### src/rtl/gcd_datapath_if.sv
// Host/controller bundle for the subtractive GCD datapath.
// master = host + gcd_controller side, slave = gcd_datapath.
interface gcd_datapath_if #(
    parameter int WIDTH = 8
);
    logic             start;
    logic [WIDTH-1:0] a_in;
    logic [WIDTH-1:0] b_in;
    logic [1:0]       edit_num;
    logic             get_res;
    logic [1:0]       compare;
    logic [WIDTH-1:0] result;
    logic             done;
    logic             busy;

    modport master (
        output start, a_in, b_in, edit_num, get_res,
        input  compare, result, done, busy
    );

    modport slave (
        input  start, a_in, b_in, edit_num, get_res,
        output compare, result, done, busy
    );
endinterface

### src/rtl/gcd_datapath.sv
// Operand registers, compare code and result latch of the subtractive GCD unit.
// Sequencing (which subtract, when to finish) comes from gcd_controller.
module gcd_datapath #(
    parameter int WIDTH = 8
) (
    input  logic          clk,
    input  logic          rst,
    gcd_datapath_if.slave bus
);
    typedef enum logic [1:0] {
        EDIT_HOLD = 2'd0,
        EDIT_A    = 2'd1,
        EDIT_B    = 2'd2,
        EDIT_RSVD = 2'd3
    } edit_e;

    typedef enum logic [1:0] {
        CMP_IDLE = 2'd0,
        CMP_EQ   = 2'd1,
        CMP_AGT  = 2'd2,
        CMP_BGT  = 2'd3
    } cmp_e;

    logic [WIDTH-1:0] a_q, a_d;
    logic [WIDTH-1:0] b_q, b_d;
    logic [WIDTH-1:0] res_q, res_d;
    logic             busy_q, busy_d;
    logic             done_q, done_d;
    logic             load, latch;
    cmp_e             cmp;

    assign load  = bus.start & ~busy_q;
    assign latch = bus.get_res & busy_q;

    always_comb begin
        a_d    = a_q;
        b_d    = b_q;
        res_d  = res_q;
        busy_d = busy_q;
        done_d = 1'b0;
        if (load) begin
            busy_d = 1'b1;
            // A zero operand is replaced by the other one so the loop always ends.
            if (bus.a_in == '0) begin
                a_d = bus.b_in;
                b_d = bus.b_in;
            end else if (bus.b_in == '0) begin
                a_d = bus.a_in;
                b_d = bus.a_in;
            end else begin
                a_d = bus.a_in;
                b_d = bus.b_in;
            end
        end else if (latch) begin
            // get_res beats a simultaneous subtract command.
            res_d  = a_q;
            done_d = 1'b1;
            busy_d = 1'b0;
        end else if (busy_q) begin
            case (edit_e'(bus.edit_num))
                EDIT_A:  a_d = a_q - b_q;
                EDIT_B:  b_d = b_q - a_q;
                default: ;
            endcase
        end
    end

    always_ff @(posedge clk or negedge rst) begin
        if (!rst) begin
            a_q    <= '0;
            b_q    <= '0;
            res_q  <= '0;
            busy_q <= 1'b0;
            done_q <= 1'b0;
        end else begin
            a_q    <= a_d;
            b_q    <= b_d;
            res_q  <= res_d;
            busy_q <= busy_d;
            done_q <= done_d;
        end
    end

    always_comb begin
        cmp = CMP_IDLE;
        if (busy_q) begin
            if (a_q == b_q)     cmp = CMP_EQ;
            else if (a_q > b_q) cmp = CMP_AGT;
            else                cmp = CMP_BGT;
        end
    end

    assign bus.compare = cmp;
    assign bus.result  = res_q;
    assign bus.done    = done_q;
    assign bus.busy    = busy_q;
endmodule

### src/flat_wrapper.sv
// flat-port wrapper written by rule: the top's interface ports become plain ports
module gcd_datapath_flat 
#(
    parameter int WIDTH = 8
)
  (clk, rst, bus_start, bus_a_in, bus_b_in, bus_edit_num, bus_get_res, bus_compare, bus_result, bus_done, bus_busy);
  gcd_datapath_if #(.WIDTH(WIDTH)) bus_i ();
  input  logic clk;
  input  logic rst;
  input wire logic [$bits(bus_i.start)-1:0] bus_start;
  input wire logic [$bits(bus_i.a_in)-1:0] bus_a_in;
  input wire logic [$bits(bus_i.b_in)-1:0] bus_b_in;
  input wire logic [$bits(bus_i.edit_num)-1:0] bus_edit_num;
  input wire logic [$bits(bus_i.get_res)-1:0] bus_get_res;
  output wire logic [$bits(bus_i.compare)-1:0] bus_compare;
  output wire logic [$bits(bus_i.result)-1:0] bus_result;
  output wire logic [$bits(bus_i.done)-1:0] bus_done;
  output wire logic [$bits(bus_i.busy)-1:0] bus_busy;
  assign bus_i.start = bus_start;
  assign bus_i.a_in = bus_a_in;
  assign bus_i.b_in = bus_b_in;
  assign bus_i.edit_num = bus_edit_num;
  assign bus_i.get_res = bus_get_res;
  assign bus_compare = bus_i.compare;
  assign bus_result = bus_i.result;
  assign bus_done = bus_i.done;
  assign bus_busy = bus_i.busy;
  gcd_datapath #(.WIDTH(WIDTH)) u_core (.clk(clk), .rst(rst), .bus(bus_i));
endmodule
### config.mk
export PLATFORM = asap7
export DESIGN_NAME = gcd_datapath_flat
export DESIGN_NICKNAME = d
export VERILOG_FILES = /design/src/rtl/gcd_datapath_if.sv /design/src/rtl/gcd_datapath.sv /design/src/flat_wrapper.sv
export SDC_FILE = /design/constraint.sdc
export NUM_CORES = 1
export LEC_CHECK = 0
export BUFFER_PORTS_ARGS = -buffer_cell BUFx2_ASAP7_75t_R
export CAP_MARGIN = 25
export CORE_MARGIN = 0.75
export CORE_UTILIZATION = 25
export CORNER = TC
export DETAILED_ROUTE_END_ITERATION = 8
export GPL_ROUTABILITY_DRIVEN = 0
export GPL_TIMING_DRIVEN = 1
export MAX_ROUTING_LAYER = M5
export PLACE_DENSITY_LB_ADDON = 0.3
export SETUP_SLACK_MARGIN = 30.0
export SYNTH_ARGS = -nofsm -noshare
export SYNTH_HDL_FRONTEND = slang
export SYNTH_SLANG_ARGS = --single-unit
### constraint.sdc
# times in ps, capacitances in fF
create_clock -name clk -period 760 [get_ports clk]
set_clock_uncertainty 15 [all_clocks]
set_input_delay 38 -clock clk [delete_from_list [all_inputs] [get_ports clk]]
set_output_delay 38 -clock clk [all_outputs]
set_load 0.5 [all_outputs]
Yosys cells after proc, flatten, opt, wreduce, memory -nomap -nowiden
Index checks and enable logic that the tools add are counted.
{ "totals": {"regBits": 26, "inputBits": 22, "word_cells": 43} }
{ "op_classes": {"add_sub_neg": 2, "magnitude_cmp": 1, "n_eq_ne": 4, "n_mux": 18, "bitwise": 4, "reduce_logical": 9} }
{ "ops": {"columns": ["operator", "count"], "rows": [
  ["$mux 8", 11],
  ["$logic_not 8->1", 2],
  ["$sub 8x8->8", 2],
  ["$eq 8x8->1", 1],
  ["$gt 8x8->1", 1],
  ["$reduce_bool 2->1", 4],
  ["$reduce_and 3->1", 2],
  ["$mux 1", 5],
  ["$mux 2", 2],
  ["$and 1x1->1", 2],
  ["$eq 2x1->1 const B", 1],
  ["$eq 2x2->1 const B", 1],
  ["$ne 2x1->1 const B", 1],
  ["$not 1->1", 2],
  ["$reduce_and 2->1", 1]
]} }

Longest topological paths before layout
Gate-level depths: netlist of the first run.
{ "depth": {"ltp_word": 5, "depth_mapped": 9, "mapped_depth_nobuf": 9} }

Worst setup path after synthesis of the first run
Ideal clock, no wire load.
{ "synth_timing": {"kind": "register to output", "startpoint": "register u_core.b_q[0]", "endpoint": "output bus_compare[0]", "t_arrival_ps": 283.5, "path_slack_ps": 423.5, "stages_incl_launch_ff": 10, "path_buffers": 0, "cell_sequence": "DFFASRHQNx1 > INVx1 > AND2x2 > FAx1 > INVx1 > MAJx2 > AO21x1 > AO21x1 > OA21x2 > OA21x2"} }
{ "synth_between": {"elab_chain_len": 4, "elab_cells_between_ends": 5, "classes_between": "1 x order compare; 1 x eq/ne; 3 x mux"} }
{ "synth_lines": {"columns": ["item", "line", "text"], "rows": [
  ["from (decl)", "gcd_datapath.sv:25", "logic [WIDTH-1:0] b_q, b_d;"],
  ["from (signal assigned)", "gcd_datapath.sv:71", "b_q <= '0;"],
  ["from (signal assigned)", "gcd_datapath.sv:77", "b_q <= b_d;"],
  ["$gt 8x8->1", "gcd_datapath.sv:88", "else if (a_q > b_q) cmp = CMP_AGT;"],
  ["$mux 1", "gcd_datapath.sv:88", null],
  ["$mux 2 *", "gcd_datapath.sv:87", "if (a_q == b_q) cmp = CMP_EQ;"],
  ["$mux 2 *", "gcd_datapath.sv:86", "if (busy_q) begin"],
  ["to (decl)", "flat_wrapper.sv:15", "output wire logic [$bits(bus_i.compare)-1:0] bus_compare;"]
]} }
Every way passes the cells marked *; elsewhere a longest branch is shown, timed or not.

Worst setup path in the final report of the first run
Ends and elaborated chain as after synthesis.

==> metrics.cfg, run 1 <==
[run_status]
status = finished clean

[logic_synthesis]
synth.area.top_cells = DFFASRHQNx1 (31%), AO21x1 (7.7%), OA21x2 (6.1%)
synthArstFlopShare_pct = 100.0
synthCells = 238
synth.avg_cell_area_um2 = 0.1342
yosysUniqueCellTypes = 40
ys_warn_count = 1
synth-seq-area-share_pct = 30.85
synth_area_um2 = 31.95
synth_top_area_share_pct = 30.85
synthFlopType = DFFASRHQNx1
yosys.area.top_type = DFFASRHQNx1
ys_ff_latch = 26

[floorplanning]
core_region_area_um2 = 124.9
die_area_um2 = 163.9
initial_utilization_pct = 25.57
num_io_pins = 34
die_h_um = 12.80
num_rows = 41
die_w_um = 12.80

[drt]
vias_per_cell = 6.447
drt_first_pass_iters = 4
detail-route-antenna-nets = 0
wirelength_um = 724
vias = 2437
drc = 0
drt_iter0_drc = 76
avgRoutedWirePerCell_um = 1.915

[critical_path]
path_max_fanout = 4
critical_path_class = reg2out
cp.arrival_ps = 378
slowest_stage = DFFASRHQNx1
worst_setup_path_start_kind = flop
critPathRequiredTime_ps = 707
worstPathBufferInverterCount = 3
crit_family = compound AO/OA/AOI/OAI gates
critPathCaptureType = output pin
max_stage_delay_ps = 75
critical_path.cell_chain = INVx1 -> AND2x2 -> FAx1 -> INVx1 -> MAJx2 -> AO21x1 -> AO21x1 -> OA21x2 -> OA21x2 -> BUFx2

[clock_tree]
cts_tree = built
insertion_delay_ps = 56
clockBufferDepth = 2
cts_root_buf = BUFx4
cts_resized = 0
cts_sinks = 26
numCtsBuffers = 3
cts.htree.levels = 1
clk_pin_slew_worst_paths_ps = 28

[sta]
fmax_mhz = 2319
setup_tns_ps = 0
tightest_slew_ps = 135.3
setup_viol = 0
slew_headroom_pct = 57.73
finalCritPeriodShare_pct = 56.75
maxSlewViolCount = 0
rsz0062_at_grt = no
hold_violations = 0
min_period_ps = 431.3

[final_layout]
layout_common_cells = BUFx2 (37), INVx1 (31), AO21x1 (28)
fin_cells = 378
layout-drive-gt1-share_pct = 37.16
n_fill_cell = 595
multi_input_area_um2 = 19.46
n_antenna_cell = 0
final-seq-area_um2 = 9.856
area_growth_syn_to_layout_pct = 18.16
final_common_cell = BUFx2
nets = 321

[power_and_ir_drop]
leakage_uw = 0.02346
p_per_area_mw_per_mm2 = 8712
peakVddDrop_mv = 2.815

[run]
max_cap_viol_count = 0

[global_route]
grt_remaining_overflow = 0
track_usage_pct = 7.145
grt_pass1_vias = 2283
grt_max_degree = 24
grt_pass1_wl_um = 1146

[hold_path]
holdCritPathClass = in2reg

[placement]
portBuffers = 33
hpwl_um = 578.6
place_inst = 370

-- sequential cells by signal (all words and copies together), names as in the netlist --
register,flops
u_core.bus.busy,1
u_core.b_q,8
u_core.a_q,8
u_core.bus.result,8
u_core.bus.done,1
-- worst min-delay path, delay by kind of cell --
family | cells | cell delay, ps
buffers and inverters | 1 | 18
AOI/OAI and AO/OA | 2 | 37
-- timing repair --
item | in CTS | in global routing
setup buffers | 0 | 0
hold endpoints to repair | 27 | 0
hold buffers | 4 | 0
-- cell families (layout without fill, tap and decap cells) --
logic type	after synthesis	in the layout	synth area share [%]
other	1	26	0.1369
flip-flops	26	26	30.85
AND/OR/NAND/NOR	55	55	16.61
AO/OA/AOI/OAI	89	89	32.31
buffers and inverters	43	76	8.079
adder cells (fa/ha/maj)	7	7	3.332
XOR/XNOR	17	17	8.672
-- final timing paths --
| kind | startpoint | to | slack, ps | cells past startpoint |
|---|---|---|---|---|
| max | u_core.b_q[0] | bus_compare[0] | 329 | 10 |
| min | bus_a_in[0] | u_core.a_q[0] | 5 | 3 |
| max reg2reg | u_core.b_q[0] | u_core.a_q[4] | 423 | 9 |
| min reg2reg | u_core.b_q[0] | u_core.b_q[0] | 51 | 1 |
| max in group asynchronous | rst | u_core.b_q[3] | 656 | 4 |
| min in group asynchronous | rst | u_core.b_q[4] | 8 | 3 |
-- cells in the mapped netlist, types with 5 or more instances --
master	number
OA211x2	5
NAND2x1	9
AO32x1	7
OR3x1	5
XNOR2x2	9
AOI21x1	6
AND3x1	7
NOR2x1	5
XOR2x2	5
DFFASRHQNx1	26
OR4x1	5
AOI211x1	6
AND2x2	18
AO21x1	28
MAJx2	5
OA21x2	19
INVx1	31
-- where the power goes --
part / leakage [uW] / internal, uW / total, uW / switching (uW)
clock: 0.000597 / 11.6 / 24.7 / 13.1
combinational: 0.0181 / 115 / 216 / 101
sequential: 0.00473 / 63.4 / 87.9 / 24.5
-- final cells by class --
cell class / instances / share of cell area, %
clock buffers: 4 / 1.275
inverters: 35 / 4.558
multi-input cells: 168 / 51.56
flip-flops and latches: 26 / 26.11
well taps: 82 / 6.334
tie cells: 26 / 3.013
repair buffers: 37 / 7.146
-- stage by stage --
| stage | hold slack [ps] | util, % | cell area, um2 | setup slack (ps) | total power (uW) |
|---|---|---|---|---|---|
| after floorplan | 1.837 | - | 33.04 | 423.5 | 279.4 |
| after global placement | 46.67 | 29.60 | 36.97 | 396.2 | 304.8 |
| after detailed placement | 47.71 | 29.60 | 36.97 | 393.4 | 303.9 |
| after CTS | 3.208 | 30.21 | 37.75 | 328.3 | 329.5 |
| after global routing | 4.590 | 30.21 | 37.75 | 316.2 | 342.5 |
| final | 4.589 | 30.21 | 37.75 | 328.7 | 328.8 |
-- per-layer routing --
layer | wire [um] | part of all wire [%] | GRT usage, % | vias to the layer above
M1 | - | - | - | 920
M2 | 328 | 45 | 14.34 | 1363
M3 | 315 | 44 | 9.688 | 140
M4 | 66 | 9.1 | 1.563 | 14
M5 | 14 | 1.9 | 1.301 | 0
M6 | 0 | 0 | - | 0
M7 | 0 | 0 | - | -
No activity file was read; power rests on OpenSTA's default activity.
==> run 2, diff against run 1 <==
- clock period: 760 -> 350 ps (I/O delays scaled with it)
==> run 2 against run 1 <==
Against the previous run: the flow now finishes with violations (setup timing); final area increased by 11%; critical path type unchanged; global-route usage increased by 0.29 points; sequential cell count unchanged; critical endpoint unchanged.
==> metrics.cfg, run 2 (same netlist as run 1, synthesis figures left out) <==
[power_and_ir_drop]
intPower_uw = 467.0  ; +150%
leakage_uw = 0.02847  ; +21%
combPwrFrac_pct = 71.4  ; +5.6 points
peakVddDrop_mv = 5.995  ; +110%
p_per_area_mw_per_mm2 = 18700  ; +110%
power.net_switching_uw = 315.4  ; +130%
clkPwrFrac_pct = 6.8  ; -0.7 points
seqPwrFrac_pct = 21.8  ; -4.9 points
p_sw_share_pct = 40.31  ; -1.9 points

[placement]
hpwl_um = 592.4  ; +2.4%
portBuffers = 33  ; unchanged
dpl_worst_slack_ps = 20.75  ; -372.7 ps

[global_route]
grt_max_degree = 27  ; +13%
track_usage_pct = 7.435  ; +0.29 points
grt_pass1_vias = 2362  ; +3.5%
grt_pass1_wl_um = 1197  ; +4.5%
grt_remaining_overflow = 0  ; unchanged

[run_status]
violations = setup timing
status = finished with violations

[drt]
drt_first_pass_iters = 3  ; -1
wirelength_um = 746  ; +3.0%
drt_iter0_drc = 52  ; -32%
detail-route-antenna-nets = 0  ; unchanged
vias = 2545  ; +4.4%
vias_per_cell = 6.002  ; -6.9%
avgRoutedWirePerCell_um = 1.759  ; -8.1%
drc = 0  ; unchanged

[sta]
min_period_ps = 365.6
rsz0062_at_grt = yes
finalCritPeriodShare_pct = 104.4
slew_headroom_pct = 62.76  ; +5.0 points
worst_slack_ps = -15.56  ; -344.3 ps
setup_viol = 1  ; +1
tightest_slew_ps = 119.2  ; -16.10 ps
hold_violations = 0  ; unchanged
setup_tns_ps = -15.56  ; -15.56 ps
fmax_mhz = 2736
maxSlewViolCount = 0  ; unchanged

[critical_path]
critPathCaptureType = output pin
critPathRequiredTime_ps = 318  ; -389 ps
cp.arrival_ps = 333  ; -45 ps
path_max_fanout = 2  ; -2
critical_path_class = reg2out
worst_setup_path_start_kind = flop

[final_layout]
final_common_cell = BUFx2
area_growth_syn_to_layout_pct = 30.94
layout-drive-gt1-share_pct = 45.91  ; +8.7 points
nets = 367  ; +14%
n_antenna_cell = 0  ; unchanged
layout_common_cells = BUFx2 (54), INVx1 (31), AO21x1 (27)

[clock_tree]
insertion_delay_ps = 55  ; about the same
numCtsBuffers = 3  ; unchanged
clk_pin_slew_worst_paths_ps = 29  ; about the same
cts_sinks = 26  ; unchanged
cts_root_buf = BUFx4
cts.htree.levels = 1  ; unchanged
clockBufferDepth = 2  ; unchanged
cts_tree = built

[run]
max_cap_viol_count = 0  ; unchanged

[floorplanning]
core_region_area_um2 = 124.9  ; unchanged
num_io_pins = 34  ; unchanged
die_area_um2 = 163.9  ; unchanged
initial_utilization_pct = 25.57  ; unchanged
die_w_um = 12.80  ; unchanged
die_h_um = 12.80  ; unchanged
num_rows = 41  ; unchanged

[hold_path]
holdCritPathClass = in2reg

[run 2: power by group through the flow]
stage,registers [uW],clock network (uW),logic (uW)
final,171,52.9,559
after global routing,174,56.0,583
after CTS,171,54.1,539
after detailed placement,178,0,499
after global placement,177,0,499
after floorplan,169,0,437
[run 2: path summary, 6_finish.rpt]
kind	from	depth (start not counted)	end	slack, ps
worst max-delay path	u_core.b_q[0]	10	bus_compare[0]	-16
worst min-delay path	bus_a_in[5]	5	u_core.a_q[5]	1
max in group asynchronous	rst	4	u_core.b_q[6]	281
worst max register to register	u_core.a_q[1]	9	u_core.b_q[3]	30
min in group asynchronous	rst	4	u_core.a_q[5]	6
worst min register to register	u_core.bus.result[7]	2	u_core.bus.result[7]	56
[run 2: cell type report]
type,instances,area (um2)
fill,617,83.11
sequential,26,9.856
clock buffer,4,0.4811
multi-input combinational,168,19.54
inverter,35,1.720
tap,82,2.391
tie,26,1.137
timing repair buffer,83,6.707
[run 2: per-stage QoR]
| step | utilization, % | hold slack [ps] | cell area (um2) | instances | total power [uW] |
|---|---|---|---|---|---|
| 2_1_floorplan | - | -18.66 | 33.04 | 263 | 606.8 |
| 3_3_place_gp | 30.44 | 26.90 | 38.02 | 382 | 676.6 |
| 3_5_place_dp | 30.44 | 26.92 | 38.02 | 382 | 676.7 |
| 4_1_cts | 33.01 | 0.6612 | 41.25 | 418 | 764.4 |
| 5_1_grt | 33.48 | 4.382 | 41.83 | 424 | 812.7 |
| 6_report | 33.48 | 1.191 | 41.83 | 424 | 782.4 |
[run 2: critical path, cell delays in order (launching register included)]
cell	delay, ps
DFFASRHQNx1	63
INVx1	16
AND2x4	22
FAx1	25
INVx1	14
MAJx2	27
AO21x2	25
AO21x1	21
OA21x2	23
OA21x2	24
BUFx3	17
[run 2: what timing repair did]
action	CTS	global route
hold buffers	23	0
gates resized for setup	10	2
endpoints found under the hold margin	47	0
setup buffers	9	6
pin swaps	15	14
endpoints found under the setup margin	2	9
[run 2: metal layers]
layer  GRT usage [%]  vias up  share of wire (%)  routed length (um)
M1                 -     1011                  -                   -
M7                 -        -                  0                   0
M3             10.57      123                 46                 342
M4            0.9280        7                7.4                  55
M2             15.15     1404                 45                 336
M5             1.148        0                1.5                  11
M6                 -        0                  0                   0
==> run 3, diff against run 2 <==
==> constraint.sdc (replaced) <==
# times in ps, capacitances in fF
create_clock -name clk -period 350 [get_ports clk]
set_clock_uncertainty 15 [all_clocks]
set_input_delay 52.5 -clock clk [delete_from_list [all_inputs] [get_ports clk]]
set_output_delay 52.5 -clock clk [all_outputs]
set_load 0.5 [all_outputs]
==> run 3 against run 2 <==
Against the previous run: the run still ends with setup timing unresolved; critical path depth is the same; clock power shrank 13%; sequential cell count is the same; largest power group unchanged; highest routed layer unchanged.
==> metrics.cfg, run 3 (same netlist as run 1, synthesis figures left out) <==
[placement]
portBuffers = 33  ; unchanged
place_inst = 385  ; +0.79%
hpwl_um = 586.6  ; -0.98%

[floorplanning]
die_w_um = 12.80  ; unchanged
core_region_area_um2 = 124.9  ; unchanged
num_rows = 41  ; unchanged
die_h_um = 12.80  ; unchanged
initial_utilization_pct = 25.57  ; unchanged
die_area_um2 = 163.9  ; unchanged
num_io_pins = 34  ; unchanged

[drt]
wirelength_um = 745  ; -0.13%
detail-route-antenna-nets = 0  ; unchanged
drc = 0  ; unchanged
avgRoutedWirePerCell_um = 1.840  ; +4.6%
vias_per_cell = 6.200  ; +3.3%
drt_first_pass_iters = 4  ; +1
drt_iter0_drc = 40  ; -23%
vias = 2511  ; -1.3%

[sta]
min_period_ps = 409.4  ; +43.82 ps
fmax_mhz = 2443  ; -11%
rsz0062_at_grt = yes
finalCritPeriodShare_pct = 117.0  ; +13 points
setup_viol = 1  ; unchanged
maxSlewViolCount = 0  ; unchanged
setup_tns_ps = -59.38  ; -43.82 ps
hold_violations = 0  ; unchanged
worst_slack_ps = -59.38  ; -43.82 ps
slew_headroom_pct = 63.43  ; +0.67 points
tightest_slew_ps = 117.0  ; -2.144 ps

[hold_path]
holdCritPathClass = in2async

[critical_path]
critPathRequiredTime_ps = 283  ; -35 ps
cp.arrival_ps = 342  ; +9 ps
critPathCaptureType = output pin
worst_setup_path_start_kind = flop
r2r_start = u_core.b_q[0]
setup.worst_path.start = u_core.b_q[0]
critical_path_class = reg2out
path_max_fanout = 2  ; unchanged

[global_route]
grt_use_m4_pct = 1.221  ; +0.29 points
grt_pass1_wl_um = 1209  ; +1.0%
track_usage_pct = 7.448  ; +0.013 points
grt_most_used_layer = M2
grt_max_degree = 27  ; unchanged
grtUsagem3_pct = 10.48  ; -0.094 points
use_m2_pct = 15.06  ; -0.095 points
grt_remaining_overflow = 0  ; unchanged
grt_pass1_vias = 2392  ; +1.3%

[final_layout]
layout_common_cells = BUFx2 (32), INVx1 (29), BUFx3 (28)
layout-drive-gt1-share_pct = 43.65  ; -2.3 points
nets = 348  ; -5.2%
final_common_cell = BUFx2
n_antenna_cell = 0  ; unchanged
area_growth_syn_to_layout_pct = 26.79
n_fill_cell = 606  ; -1.8%
fin_cells = 405  ; -4.5%

[clock_tree]
clockBufferDepth = 2  ; unchanged
cts_sinks = 26  ; unchanged
cts_root_buf = BUFx4
numCtsBuffers = 3  ; unchanged
cts_tree = built
insertion_delay_ps = 56  ; about the same
clk_pin_slew_worst_paths_ps = 29  ; about the same
cts.htree.levels = 1  ; unchanged

[power_and_ir_drop]
peakVddDrop_mv = 6.103  ; +1.8%
p_per_area_mw_per_mm2 = 19590  ; +4.7%
leakage_uw = 0.02728  ; -4.2%

[run_status]
status = finished with violations
violations = setup timing

[run]
max_cap_viol_count = 0  ; unchanged

[run 3: cell count changes in the layout (fill, tap and decap cells not counted), sizes merged]
cell / change
INV: +1
BUF: -20
[run 3: final cells by class]
type	instances	area [um2]	share of cell area, %
inverters	35	1.764	4.356
repair buffers	64	5.365	13.25
clock buffers	3	0.3062	0.7559
flip-flops and latches	26	9.856	24.33
clock inverters	1	0.07290	0.1800
tie cells	26	1.137	2.808
multi-input cells	168	19.61	48.42
well taps	82	2.391	5.904
[run 3: worst paths after layout]
path | slack [ps] | end | cells after the start
min reg2reg | 56 | u_core.bus.result[7] | 2
min | 11 | u_core.bus.result[1] | 2
max in group asynchronous | 282 | u_core.b_q[5] | 2
max reg2reg | 18 | u_core.a_q[4] | 11
min in group clk | 13 | u_core.bus.busy | 2
max | -59 | bus_compare[0] | 10
[run 3: metal layers]
| layer | share of wire, % | routed length, um |
|---|---|---|
| M7 | 0 | 0 |
| M6 | 0 | 0 |
| M5 | 1.3 | 10 |
| M4 | 8.2 | 61 |
| M3 | 45 | 332 |
| M2 | 46 | 339 |
[run 3: worst max-delay path, stage by stage (launching register included)]
cell	delay, ps
DFFASRHQNx1	63
INVx1	15
AND2x4	22
FAx1	28
INVx1	17
MAJx2	29
AO21x2	25
AO21x1	21
OA21x2	24
OA21x2	23
BUFx3	17
[run 3: per-stage QoR]
| stage | util [%] | cell area (um2) | power, uW | worst slack [ps] | hold WS [ps] |
|---|---|---|---|---|---|
| after global placement | 30.70 | 38.36 | 690.8 | 5.951 | 57.59 |
| after floorplan | - | 33.11 | 609.0 | 3.015 | 16.34 |
| final | 32.42 | 40.50 | 793.3 | -59.38 | 10.85 |
| after CTS | 31.95 | 39.92 | 768.7 | -54.46 | 12.57 |
| after global routing | 32.42 | 40.50 | 827.5 | -68.16 | 12.26 |
| after detailed placement | 30.70 | 38.36 | 689.0 | 4.714 | 57.81 |
[run 3: what timing repair did]
item	in CTS	in global routing
gates resized for setup	7	5
endpoints found under the hold margin	24	0
setup endpoints to repair	4	11
hold buffers	1	0
setup buffers	10	5
cloned	0	0
pin swaps	12	8
[run 3: report_power, final]
part / internal, uW / switching (uW)
clock: 16.9 / 29.0
sequential: 137 / 26.2
combinational: 317 / 267
